===== config.mk =====
export PLATFORM = ihp-sg13g2
export DESIGN_NAME = uart_tx_port
export DESIGN_NICKNAME = d
export VERILOG_FILES = /design/src/rtl/uart_tx_port.sv
export SDC_FILE = /design/constraint.sdc
export NUM_CORES = 1
export LEC_CHECK = 0
export ABC_AREA = 1
export BUFFER_PORTS_ARGS = -buffer_cell sg13g2_buf_2
export CAP_MARGIN = 20
export CORE_ASPECT_RATIO = 1.4
export CORE_MARGIN = 25
export CORE_UTILIZATION = 45
export CTS_BUF_LIST = sg13g2_buf_4 sg13g2_buf_8
export DETAILED_ROUTE_END_ITERATION = 16
export PLACE_DENSITY = 0.78
export SETUP_SLACK_MARGIN = 0.05
export SKIP_LAST_GASP = 1
export SYNTH_ARGS = -nofsm -noshare
export SYNTH_HDL_FRONTEND = slang
export SYNTH_SLANG_ARGS = --single-unit

===== constraint.sdc =====
create_clock -name clk -period 1.75 [get_ports clk]
set_clock_uncertainty 0.2 [all_clocks]
set_input_delay 0.0875 -clock clk [delete_from_list [all_inputs] [get_ports clk]]
set_output_delay 0.0875 -clock clk [all_outputs]
set_load 0.01 [all_outputs]

===== src/rtl/uart_tx_port.sv =====
// uart_tx_port: memory-mapped 8N1 UART transmitter.
// TXDATA at BASE_ADDR (write starts a frame, read returns the last byte sent),
// STATUS at BASE_ADDR+4 (bit0 busy, bit1 sticky overrun, write WD[1]=1 to clear).
// Define UART_TX_PARITY_EN to insert an even-parity bit between data and stop.
module uart_tx_port #(
  parameter int               WIDTH        = 32,
  parameter logic [WIDTH-1:0] BASE_ADDR    = 32'h1001_0000,
  parameter int               CLKS_PER_BIT = 16
) (
  input  logic             clk,
  input  logic             rst,
  input  logic             MemWrite,
  input  logic [WIDTH-1:0] Adr,
  input  logic [WIDTH-1:0] WD,
  output logic [WIDTH-1:0] RD,
  output logic             tx,
  output logic             busy
);

  localparam logic [WIDTH-1:0] STATUS_ADDR = BASE_ADDR + WIDTH'(4);
  localparam logic [15:0]      BAUD_LAST   = 16'(CLKS_PER_BIT - 1);

`ifdef UART_TX_PARITY_EN
  typedef enum logic [2:0] {IDLE, START, DATA, PARITY, STOP} state_t;
`else
  typedef enum logic [1:0] {IDLE, START, DATA, STOP} state_t;
`endif

  state_t      state_q, state_d;
  logic [7:0]  shift_q, shift_d;
  logic [7:0]  lastByte_q, lastByte_d;
  logic [2:0]  bitIdx_q, bitIdx_d;
  logic [15:0] baudCnt_q, baudCnt_d;
  logic        tx_q, tx_d;
  logic        overrun_q, overrun_d;

  logic txWrite;
  logic statusWrite;
  logic baudDone;
  logic unusedWdBits;

  assign txWrite      = MemWrite && (Adr == BASE_ADDR);
  assign statusWrite  = MemWrite && (Adr == STATUS_ADDR);
  assign baudDone     = (baudCnt_q == BAUD_LAST);
  assign unusedWdBits = ^WD;

  assign busy = (state_q != IDLE);
  assign tx   = tx_q;

  // Frame sequencing: next state, shift register, bit index and baud counter
  always_comb begin
    state_d    = state_q;
    shift_d    = shift_q;
    lastByte_d = lastByte_q;
    bitIdx_d   = bitIdx_q;
    baudCnt_d  = baudCnt_q + 16'd1;
    case (state_q)
      IDLE: begin
        baudCnt_d = '0;
        bitIdx_d  = '0;
        if (txWrite) begin
          shift_d    = WD[7:0];
          lastByte_d = WD[7:0];
          state_d    = START;
        end
      end
      START: begin
        if (baudDone) begin
          baudCnt_d = '0;
          state_d   = DATA;
        end
      end
      DATA: begin
        if (baudDone) begin
          baudCnt_d = '0;
          if (bitIdx_q == 3'd7) begin
`ifdef UART_TX_PARITY_EN
            state_d = PARITY;
`else
            state_d = STOP;
`endif
          end else begin
            bitIdx_d = bitIdx_q + 3'd1;
            shift_d  = {1'b0, shift_q[7:1]};
          end
        end
      end
`ifdef UART_TX_PARITY_EN
      PARITY: begin
        if (baudDone) begin
          baudCnt_d = '0;
          state_d   = STOP;
        end
      end
`endif
      STOP: begin
        if (baudDone) begin
          baudCnt_d = '0;
          state_d   = IDLE;
        end
      end
      default: begin
        baudCnt_d = '0;
        state_d   = IDLE;
      end
    endcase
  end

  // Line level for the coming cycle, derived from where the FSM is heading so tx can be registered
  always_comb begin
    tx_d = 1'b1;
    case (state_d)
      START:  tx_d = 1'b0;
      DATA:   tx_d = shift_d[0];
`ifdef UART_TX_PARITY_EN
      PARITY: tx_d = ^lastByte_q;
`endif
      default: tx_d = 1'b1;
    endcase
  end

  // Sticky overrun: a TXDATA store while a frame is running sets it, a STATUS store clears it, set wins
  always_comb begin
    overrun_d = overrun_q;
    if (statusWrite && WD[1]) begin
      overrun_d = 1'b0;
    end
    if (txWrite && (state_q != IDLE)) begin
      overrun_d = 1'b1;
    end
  end

  // Register read mux, purely address-driven
  always_comb begin
    RD = '0;
    if (Adr == BASE_ADDR) begin
      RD[7:0] = lastByte_q;
    end else if (Adr == STATUS_ADDR) begin
      RD[1:0] = {overrun_q, busy};
    end
  end

  // State registers; reset aborts any frame and discards a store in the same cycle
  always_ff @(posedge clk) begin
    if (rst) begin
      state_q    <= IDLE;
      shift_q    <= '0;
      lastByte_q <= '0;
      bitIdx_q   <= '0;
      baudCnt_q  <= '0;
      tx_q       <= 1'b1;
      overrun_q  <= 1'b0;
    end else begin
      state_q    <= state_d;
      shift_q    <= shift_d;
      lastByte_q <= lastByte_d;
      bitIdx_q   <= bitIdx_d;
      baudCnt_q  <= baudCnt_d;
      tx_q       <= tx_d;
      overrun_q  <= overrun_d;
    end
  end

endmodule

---- Word-level counts from Yosys, hierarchy flattened ----
Cells that the tools add are included.
storage, ports and cells
  logic and storage cells ................. 55
  register bits after elaboration ......... 39
cells by class
  eq/ne operators ......................... 12
  multiplexer cells ....................... 21
  $add $sub $neg .......................... 2
  reductions and logical operators ........ 12
operator list
  cell                                                    count
  equality test 32 x 29 -> 1 bit (second input constant)  2
  case mux 16 bit (2 select lines)                        1
  2-to-1 mux 8 bit                                        3
  adder 16 x 1 -> 16 bit (second input constant)          1
  equality test 16 x 4 -> 1 bit (second input constant)   1
  2-to-1 mux 16 bit                                       1
  case mux 8 bit (2 select lines)                         1
  2-to-1 mux 2 bit                                        7
  case mux 2 bit (4 select lines)                         1
  equality test 2 bit (second input constant)             3
  2-to-1 mux 3 bit                                        2
  2-to-1 mux 6 bit                                        1
  != test 2 bit (second input constant)                   3
  case mux 3 bit (2 select lines)                         1
  nonzero test 2 bit                                      3
  equality test 2 x 1 -> 1 bit (second input constant)    2
  logical AND 1 bit                                       4
  AND reduction 4 bit                                     1
  adder 3 x 1 -> 3 bit (second input constant)            1
  equality test 3 bit (second input constant)             1
  AND reduction 3 bit                                     1
  OR reduction 3 bit                                      1
  zero test 2 bit                                         1
  2-to-1 mux 1 bit                                        2
  2 further kinds                                         2

---- Depth between registers and ports, before layout ----
Gate-level depths: netlist (run 1).
  depth after elaboration ................. 6
  depth in mapped cells ................... 13

---- Worst setup path after synthesis (run 1) ----
Ideal clock, no wire load.
  kind .................................... register -> register
  from .................................... reg baudCnt_q[0]
  to ...................................... reg baudCnt_q[15]
  path buffers ............................ 0
  data required time ...................... 1431 ps
  stages on the path, launching flop included .. 10
  clock period less this slack ............ 1517 ps
  path slack .............................. 233 ps
  arrival ................................. 1198 ps
  setup time .............................. 119 ps
  path through ............................ dfrbpq_1 > nand2_2 > nor3_2 > nand4_1 > nor3_2 > nand4_1 > nor3_2 > nand2_2 > nand2b_2 > nor2b_2
between the ends
  longest elaborated chain between the ends .. 3
  elaborated cells between the ends (all ways) .. 4
  those cells by class .................... 1 x add/sub; 1 x eq/ne; 2 x mux
RTL lines
  what                                                                     line        text
  start: declaration                                                       33          logic [15:0] baudCnt_q, baudCnt_d;
  start signal: assignment                                                 158         baudCnt_q <= baudCnt_d;
  adder 16 x 1 -> 16 bit or equality test 16 x 4 -> 1 bit (tied branches)  56, 44
  2-to-1 mux 16 bit (*)                                                    68, 74, 97
  case mux 16 bit (2 select lines) (*)                                     57          case (state_q)
Every way passes the cells marked *; elsewhere a longest branch is shown, timed or not.
A chain may end at the register's enable or synchronous reset.

---- Final worst setup path (run 1) ----
  from .................................... reg baudCnt_q[14]
  to ...................................... reg shift_q[3]
between the ends
  longest elaborated chain between the ends .. 3
RTL lines
  what                           line  text
  equality test 16 x 4 -> 1 bit  44    assign baudDone = (baudCnt_q == BAUD_LAST);
  != test 2 bit (no line)        n/a
  AND reduction 4 bit (no line)  n/a
  end signal: assignment         155   shift_q <= shift_d;
  end: declaration               30    logic [7:0] shift_q, shift_d;
Every way passes these cells.

==> results of run 1 <==
-- sequential cells by signal, indices dropped and copies added (netlist names) --
signal      flops
tx              1
bitIdx_q        3
shift_q         8
lastByte_q      8
overrun_q       1
state_q         2
baudCnt_q      16
-- layout make-up --
cell class	instances	area [µm²]	area share [%]
inverters	41	225	4.22
flip-flops and latches	39	1910	35.9
tie cells	63	457	8.57
multi-input cells	192	1720	32.2
clock inverters	1	5.44	0.102
repair buffers	91	882	16.5
clock buffers	9	131	2.45
-- what timing repair did --
item / CTS / global route
hold endpoints to repair: 22 / 0
setup endpoints to repair: 0 / 15
gates resized for setup: 0 / 9
hold buffers: 13 / 0
setup buffers: 0 / 17
-- cells in the final DEF (no fill, tap or decap), types with 2 or more instances in the layout --
cell | synthesis | layout
buf_1 | 26 | 23
inv_1 | 40 | 41
tielo | 1 | 24
o21ai_1 | 11 | 11
nand2_2 | 3 | 4
xnor2_1 | 2 | 2
nand3_1 | 10 | 10
nor3_1 | 23 | 20
tiehi | 1 | 39
nor4_1 | 6 | 5
nand3b_1 | 3 | 3
dfrbpq_2 | 0 | 2
nand4_1 | 6 | 6
dfrbpq_1 | 39 | 37
buf_2 | 2 | 54
buf_4 | 0 | 11
nor3_2 | 4 | 7
nand2_1 | 25 | 24
nor2_1 | 60 | 58
dlygate4sd3_1 | 0 | 12
nor2_2 | 0 | 2
nor2b_1 | 20 | 20
a21oi_1 | 14 | 14
-- report_power, final --
part	switching [W]	internal, W
combinational	0.0000465	0.0000431
clock	0.000189	0.000190
sequential	0.0000000000000553	0.00120
total	0.000235	0.00143
-- metrics by stage --
| stage | std cells | TNS (ns) | instance area [µm²] |
|---|---|---|---|
| detailed placement | 397 | 0 | 4820 |
| global route | 436 | -0.0109 | 5330 |
| CTS | 420 | 0 | 5170 |
| floorplan | 363 | 0 | 4480 |
| finish | 436 | 0 | 5330 |
| global placement | 397 | 0 | 4820 |
-- path summary, 6_finish.rpt --
check / start / end / slack, ns / depth (start not counted)
setup / recovery: baudCnt_q[14]$_SDFF_PP0_ / shift_q[3]$_SDFFE_PP0P_ / 0.15 / 11
hold / removal: baudCnt_q[0]$_SDFF_PP0_ / baudCnt_q[0]$_SDFF_PP0_ / 0.07 / 1
setup reg to reg: baudCnt_q[14]$_SDFF_PP0_ / shift_q[3]$_SDFFE_PP0P_ / 0.15 / 11
hold reg to reg: baudCnt_q[0]$_SDFF_PP0_ / baudCnt_q[0]$_SDFF_PP0_ / 0.07 / 1
-- layer usage --
metal	track usage [%]	vias up	part of all wire [%]
Metal2	13.8	904	55
Metal1	-	1178	-
Metal5	0	-	0
Metal3	7.77	45	41
Metal4	0.284	0	3.7
-- cell families after synthesis --
kind of cell	count (synthesis)	synth area share (%)
flops	39	47.4
compound gates	26	5.89
other cells	2	0.360
simple gates	164	35.0
xor+xnor	2	0.720
buf+inv	69	10.7
-- worst register-to-register path, stage delays in order, from the launching register on --
cell and delay [ns]:
dfrbpq_1 0.20, nor2_1 0.07, nand3_1 0.15, nor3_2 0.12, nand2_1 0.09, inv_1 0.05, nor2_1 0.06, nor3_2 0.11
nand2_2 0.12, buf_1 0.12, nor3_1 0.12, nor2_1 0.07
==> results.toml, run 1 <==
[outcome]
status = "completed"

[final_layout]
antenna_cells = 0
drive_gt1_share_pct = 19.3
area_growth_pct = 32.3
fin_nets = 504
utilization_pct = 61.4
fillCellCount = 476

[pwr]
leakage_nw = 232
totalPowerFinal_w = 0.00167
ir_worst_vdd_mv = 1.76
p_per_area_nw_per_um2 = 313

[timing]
drv_fanout = 0
layout_min_cycle_time_ns = 1.60
setup_viol = 0
maxSlewViolCount = 0
rsz0062_at_grt = "true"
fmax_mhz = 625
fin_hold_ws_ns = 0.0681
setup_slack_ns = 0.149
period_share_pct = 91.5
relSlewSlack_pct = 90.9
tightest_slew_ns = 0.229
hold_violations = 0

[global_route]
grt_pass1_wl_mm = 12.5
grt_util_all_layers_pct = 5.26
first_global_vias = 2019
gr-total-overflow = 0
grt_max_degree = 9
antenna_found_initial = 0

[die]
die_area_um2 = 21100
die_h_um = 162
rows = 29
n_tap_cell = 0
io_pins = 101
fp.dieW_um = 130
start_util_pct = 46.5
core_um2 = 8680

[synthesis]
syn_inst = 302
yosysMostFrequentCell = "nor2_1"
yosys.cell_types.count = 25
netlist_top_cells_area = "dfrbpq_1 47%, nor2_1 11%, inv_1 5.4%, nor3_1 5.2%, buf_1 4.7%"
yosysSeqAreaShare_pct = 47.4
synth_top_area_cell = "dfrbpq_1"
ys_ff_latch = 39
ys_warn_count = 1
synth_flop_cell = "dfrbpq_1"
syn_avg_cell_area_um2 = 13.4
netlist_area_um2 = 4030
ys_top_cells_by_count = "60 x nor2_1, 40 x inv_1, 39 x dfrbpq_1"
yosysTopAreaCellShare_pct = 47.4

[cts]
clock_latency_ns = 0.22
cts_buffer_depth = 2
cts_sinks = 39
cts_buffers = 9
h-tree-depth = 3
cts_tree = "built"
cts-root-buf = "buf_4"
clk_pin_slew_ns = 0.04

[routing]
drt_wl_total_mm = 8.37
wl_metal4_um = 308
wire_per_inst_um = 19.2
postRouteAntennaNets = 0
wl_metal3_mm = 3.45
dr.pass1.iters = 4
drc_errors = 0
drt_iter0_markers = 95
wl_metal2_mm = 4.61
viasPerCell = 4.88
vias = 2127

[placed_design]
io_buffers = 52
hpwlAfterDp_mm = 6.66
place_congestion = 0.544
preCtsSetupSlack_ns = 0.0750

[critical_path]
required_ns = 1.65
endpoint_kind = "flop"
start_kind = "flop"
crit_chain = "nor2_1 -> nand3_1 -> nor3_2 -> nand2_1 -> inv_1 -> nor2_1 -> nor3_2 -> nand2_2 -> buf_1 -> nor3_1 -> nor2_1"
critical_path.max_stage_delay_ns = 0.20
crit_buf_inv = 2
critical-path-top-delay-family = "simple AND/OR/NAND/NOR gates"
cpMaxStageDelayCell = "dfrbpq_1"
timing.critical_path.mode_cell = "nor2_1"
arrival_ns = 1.50
crit_type = "reg -> reg"
crit_fanout = 6

[job]
drv_cap = 0

[worst_hold_path]
min_path_type = "reg -> reg"
Note: power is estimated with default switching activity, not from simulation.
==> run 2: changes to the inputs <==
--- a/config.mk
+++ b/config.mk
@@ -13,6 +13,7 @@
 export CORE_UTILIZATION = 45
 export CTS_BUF_LIST = sg13g2_buf_4 sg13g2_buf_8
 export DETAILED_ROUTE_END_ITERATION = 16
+export GPL_TIMING_DRIVEN = 1
 export PLACE_DENSITY = 0.78
 export SETUP_SLACK_MARGIN = 0.05
 export SKIP_LAST_GASP = 1
==> constraint.sdc (replaced) <==
create_clock -name clk -period 1.7 [get_ports clk]
set_clock_uncertainty 0.2 [all_clocks]
set_input_delay 0.085 -clock clk [delete_from_list [all_inputs] [get_ports clk]]
set_output_delay 0.085 -clock clk [all_outputs]
set_load 0.01 [all_outputs]
==> run 2 against run 1 <==
Net effect:
- critical path depth shrank 2
- register-to-register slack lost 0.09 ns
- core utilization grew 0.17 points
- clock power grew 4%
- flip-flop and latch count is the same
- sequential power grew 3%
- fmax shrank 2.4%
- largest power group unchanged
- highest routed layer unchanged
==> results.toml, run 2 (synthesized netlist as in run 1, its figures left out) <==
[timing]
fin_hold_ws_ns = 0.0384
relSlewSlack_pct = 91.1
drv_fanout = 0
layout_min_cycle_time_ns = 1.64
period_share_pct = 96.5
fmax_mhz = 610
tightest_slew_ns = 0.223
maxSlewViolCount = 0
finalSetupTns_ns = 0
hold_violations = 0
setup_viol = 0
rsz0062_at_grt = "true"

[routing]
dr.pass1.iters = 4
wl_metal4_um = 130
drc_errors = 0
wl_metal3_mm = 3.37
wl_metal2_mm = 4.89
drt_wl_total_mm = 8.38
wire_per_inst_um = 19.4
drt_iter0_markers = 95
postRouteAntennaNets = 0
vias = 2088
viasPerCell = 4.82

[outcome]
status = "completed"

[pwr]
leakage_nw = 229
p_per_area_nw_per_um2 = 322
totalPowerFinal_w = 0.00172
ir_worst_vdd_mv = 2.41

[final_layout]
utilization_pct = 61.6
final_cells = 433
fin_nets = 501
regArea_um2 = 1910
area_growth_pct = 32.6
fillCellCount = 488
largest_register = "baudCnt_q"
final_cell_mix = "57 x nor2_1, 56 x buf_2, 39 x tiehi"
antenna_cells = 0
final_common_cell = "nor2_1"
largest_register_ffs = 16
largestRegisters = "baudCnt_q: 16 flops, lastByte_q: 8 flops, shift_q: 8 flops"
multi_input_area_um2 = 1730
drive_gt1_share_pct = 21.5

[global_route]
gr-total-overflow = 0
grt_max_degree = 9
grt_pass1_wl_mm = 12.6
first_global_vias = 1988
antenna_found_initial = 0
grt_util_all_layers_pct = 5.32

[die]
core_um2 = 8680
die_h_um = 162
n_tap_cell = 0
die_area_um2 = 21100
rows = 29
fp.dieW_um = 130
start_util_pct = 46.5
io_pins = 101

[critical_path]
start_kind = "flop"
timing.critical_path.mode_cell = "nor3_2"
critical_path.max_stage_delay_ns = 0.21
cpMaxStageDelayCell = "nand4_1"
r2r_setup_slack_ns = 0.06
crit_fanout = 4
arrival_ns = 1.55
crit_chain = "nand2_2 -> nor3_2 -> nand4_1 -> nor3_2 -> nand4_1 -> nor3_2 -> buf_1 -> o21ai_1 -> nor2b_1"
crit_type = "reg -> reg"
required_ns = 1.61
endpoint_kind = "flop"

[cts]
cts_tree = "built"
cts_sinks = 39
clock_latency_ns = 0.23
h-tree-depth = 3
cts-root-buf = "buf_4"
cts_buffers = 9
clk_pin_slew_ns = 0.04
cts_buffer_depth = 2

[placed_design]
hpwlAfterDp_mm = 6.61
dp_cells = 398
io_buffers = 52
place_congestion = 0.547

[job]
drv_cap = 0

[worst_hold_path]
min_path_type = "in -> reg"
run 2: changes by cell type in the layout (fill, tap and decap cells not counted):
| cell | delta |
|---|---|
| buf_1 | -6 |
| inv_1 | -3 |
| buf_2 | +2 |
| inv_2 | +2 |
| nand2_1 | -2 |
| nand2_2 | +2 |
| buf_8 | +1 |
| inv_4 | +1 |
| nor2_1 | -1 |
| nor2_2 | +1 |
| nor3_1 | -1 |
| nor3_2 | +1 |
| nor4_1 | +1 |
| nor4_2 | -1 |
run 2: final timing paths:
kind | startpoint | end | cells after the start
max | baudCnt_q[0]$_SDFF_PP0_ | baudCnt_q[14]$_SDFF_PP0_ | 9
min | Adr[0] | overrun_q$_SDFFE_PP0P_ | 7
max reg2reg | baudCnt_q[0]$_SDFF_PP0_ | baudCnt_q[14]$_SDFF_PP0_ | 9
min reg2reg | bitIdx_q[1]$_SDFFE_PP0P_ | bitIdx_q[1]$_SDFFE_PP0P_ | 2
run 2: timing repair:
item / 4_1_cts / 5_1_grt
setup buffers: 0 / 13
hold buffers: 12 / 0
endpoints found under the setup margin: 0 / 14
hold endpoints to repair: 23 / 0
gates resized for setup: 0 / 20
run 2: report_power, final:
part / internal, W / switching, W
Clock: 0.000195 / 0.000197
Sequential: 0.00124 / 0.0000000000000517
Combinational: 0.0000456 / 0.0000474
run 2: worst max-delay path: cells and delay by family, from the launching register on:
family | cells | cell delay [ns]
AO/OA/AOI/OAI | 1 | 0.06
AND/OR/NAND/NOR | 7 | 0.96
buffers and inverters | 1 | 0.11
flip-flops | 1 | 0.19
run 2: layout make-up:
type | count | area share (%)
clock buffers | 9 | 2.44
flip-flops and latches | 39 | 35.8
tie cells | 63 | 8.55
multi-input cells | 192 | 32.3
clock inverters | 1 | 0.102
repair buffers | 88 | 16.5
inverters | 41 | 4.38
run 2: stage by stage:
step	worst slack, ns	instance area (µm²)
floorplan	0.183	4480
global placement	0.145	4830
detailed placement	0.0956	4830
CTS	0.0727	5170
global route	-0.0851	5350
finish	0.0596	5350
run 2: metal layers:
| layer | GRT usage, % | part of all wire [%] |
|---|---|---|
| Metal2 | 14.7 | 58 |
| Metal3 | 7.42 | 40 |
| Metal4 | 0.131 | 1.6 |
| Metal5 | 0 | 0 |
==> run 3: changes to the inputs <==
--- a/config.mk
+++ b/config.mk
@@ -14,7 +14,7 @@
 export CTS_BUF_LIST = sg13g2_buf_4 sg13g2_buf_8
 export DETAILED_ROUTE_END_ITERATION = 16
 export GPL_TIMING_DRIVEN = 1
-export PLACE_DENSITY = 0.78
+export PLACE_DENSITY_LB_ADDON = 0.15
 export SETUP_SLACK_MARGIN = 0.05
 export SKIP_LAST_GASP = 1
 export SYNTH_ARGS = -nofsm -noshare
==> run 3 against run 2 <==
Net effect:
- flip-flop and latch count stayed put
- global-route usage is the same
- critical path depth rose by 4
- sequential share of layout area barely moved
- non-clock buffer count increased by 1
- clock power is 1% higher
- die area unchanged
- via count fell by 2.9%
- largest cell class unchanged
- highest routed layer unchanged
==> results.toml, run 3 (synthesized netlist as in run 1, its figures left out) <==
[timing]
maxSlewViolCount = 0
period_share_pct = 90.8
finalSetupTns_ns = 0
hold_violations = 0
rsz0062_at_grt = "true"
tightest_slew_ns = 0.161
relSlewSlack_pct = 93.6
drv_fanout = 0
fmax_mhz = 648
layout_min_cycle_time_ns = 1.54
setup_viol = 0
setup_slack_ns = 0.156

[final_layout]
antenna_cells = 0
final_common_cell = "nor2_1"
area_growth_pct = 32.8
fin_nets = 502
final_cell_mix = "56 x nor2_1, 55 x buf_2, 40 x inv_1"
multi_input_area_um2 = 1730
final_cells = 434
finalInstanceArea_um2 = 5360
drive_gt1_share_pct = 21.0
largestRegisters = "baudCnt_q: 16 flops, lastByte_q: 8 flops, shift_q: 8 flops"
regArea_um2 = 1920
fillCellCount = 485
largest_register = "baudCnt_q"
largest_register_ffs = 16

[critical_path]
required_ns = 1.62
crit_fanout = 4
cpMaxStageDelayCell = "dfrbpq_2"
arrival_ns = 1.46
start_kind = "flop"
crit_buf_inv = 4
endpoint_kind = "flop"
critical_path.max_stage_delay_ns = 0.20
critical-path-top-delay-family = "simple AND/OR/NAND/NOR gates"
crit_type = "reg -> reg"
crit_chain = "nand2_2 -> nor3_2 -> inv_1 -> nor2_2 -> nand2_2 -> inv_2 -> nor2_2 -> nor3_2 -> nand2_2 -> buf_8 -> buf_1 -> nor3_2 -> nor2_1"

[cts]
cts_buffers = 9
cts-root-buf = "buf_4"
cts_tree = "built"
h-tree-depth = 3
cts_buffer_depth = 2
clock_latency_ns = 0.23
cts_sinks = 39
clk_pin_slew_ns = 0.04

[global_route]
gr-total-overflow = 0
grt_max_degree = 9
grt_util_all_layers_pct = 5.32
grt_pass1_wl_mm = 12.5
antenna_found_initial = 0
first_global_vias = 1995

[die]
die_h_um = 162
io_pins = 101
die_area_um2 = 21100
start_util_pct = 46.5
core_um2 = 8680
fp.dieW_um = 130
rows = 29
n_tap_cell = 0

[routing]
viasPerCell = 4.67
dr.pass1.iters = 4
vias = 2028
wire_per_inst_um = 18.6
postRouteAntennaNets = 0
drc_errors = 0
drt_iter0_markers = 84
drt_wl_total_mm = 8.09

[job]
drv_cap = 0

[pwr]
comb_power_share_pct = 5.4
ir_worst_vdd_mv = 4.09
p_switching_w = 0.000249
swShare_pct = 14.4
internal_power_w = 0.00148
seqPwrFrac_pct = 71.6
leakage_nw = 227
p_per_area_nw_per_um2 = 322
p_clk_share_pct = 23.0
totalPowerFinal_w = 0.00173

[worst_hold_path]
min_path_type = "in -> reg"

[outcome]
status = "completed"

[placed_design]
placed_cell_area_um2 = 4850
dp_cells = 401
place_congestion = 0.555
io_buffers = 52
preCtsSetupSlack_ns = 0.0954
hpwlAfterDp_mm = 6.61
-- run 3: cell count changes in the layout (fill, tap and decap cells not counted), sizes merged --
| cell | change |
|---|---|
| buf | +1 |
-- run 3: layout make-up --
cell class	instances	area share, %
multi-input combinational	192	32.2
timing repair buffer	89	16.6
tie	63	8.54
inverter	41	4.30
clock buffer	9	2.44
sequential	39	35.8
clock inverter	1	0.102
-- run 3: power by group through the flow --
stage	sequential [W]	combinational [W]	clock, W
2_1_floorplan	0.00125	0.0000432	0
5_1_grt	0.00123	0.000104	0.000449
3_5_place_dp	0.00125	0.0000717	0
4_1_cts	0.00123	0.0000876	0.000410
6_report	0.00124	0.0000934	0.000397
3_3_place_gp	0.00125	0.0000701	0
-- run 3: per-stage QoR --
step	util, %	hold WS (ns)
floorplan	-	-0.0623
detailed placement	55.8	0.0824
CTS	59.6	0.0238
finish	61.7	0.0239
global route	61.7	0.0544
global placement	55.8	0.0697
-- run 3: worst register-to-register path: cells and delay by family, from the launching register on --
kind,cells,stage delay (ns)
buffers and inverters,4,0.30
DFF,1,0.20
and+or+nand+nor,9,0.72
-- run 3: per-layer routing --
metal	GRT usage (%)	vias to the layer above	wire length [µm]
Metal2	14.6	832	4870
Metal1	-	1173	-
Metal3	7.60	23	3130
Metal4	0	0	89
Metal5	0	-	0
-- run 3: timing repair --
| action | CTS | global route |
|---|---|---|
| setup buffers | 0 | 11 |
| endpoints found under the setup margin | 0 | 14 |
| endpoints found under the hold margin | 21 | 0 |
| gates resized for setup | 0 | 21 |
| hold buffers | 12 | 0 |
-- run 3: path summary, 6_finish.rpt --
kind / startpoint / to / slack, ns / depth (start not counted)
setup / recovery: baudCnt_q[0]$_SDFF_PP0_ / shift_q[1]$_SDFFE_PP0P_ / 0.16 / 13
hold / removal: Adr[3] / overrun_q$_SDFFE_PP0P_ / 0.02 / 8
setup reg to reg: baudCnt_q[0]$_SDFF_PP0_ / shift_q[1]$_SDFFE_PP0P_ / 0.16 / 13
hold reg to reg: bitIdx_q[1]$_SDFFE_PP0P_ / bitIdx_q[1]$_SDFFE_PP0P_ / 0.10 / 2
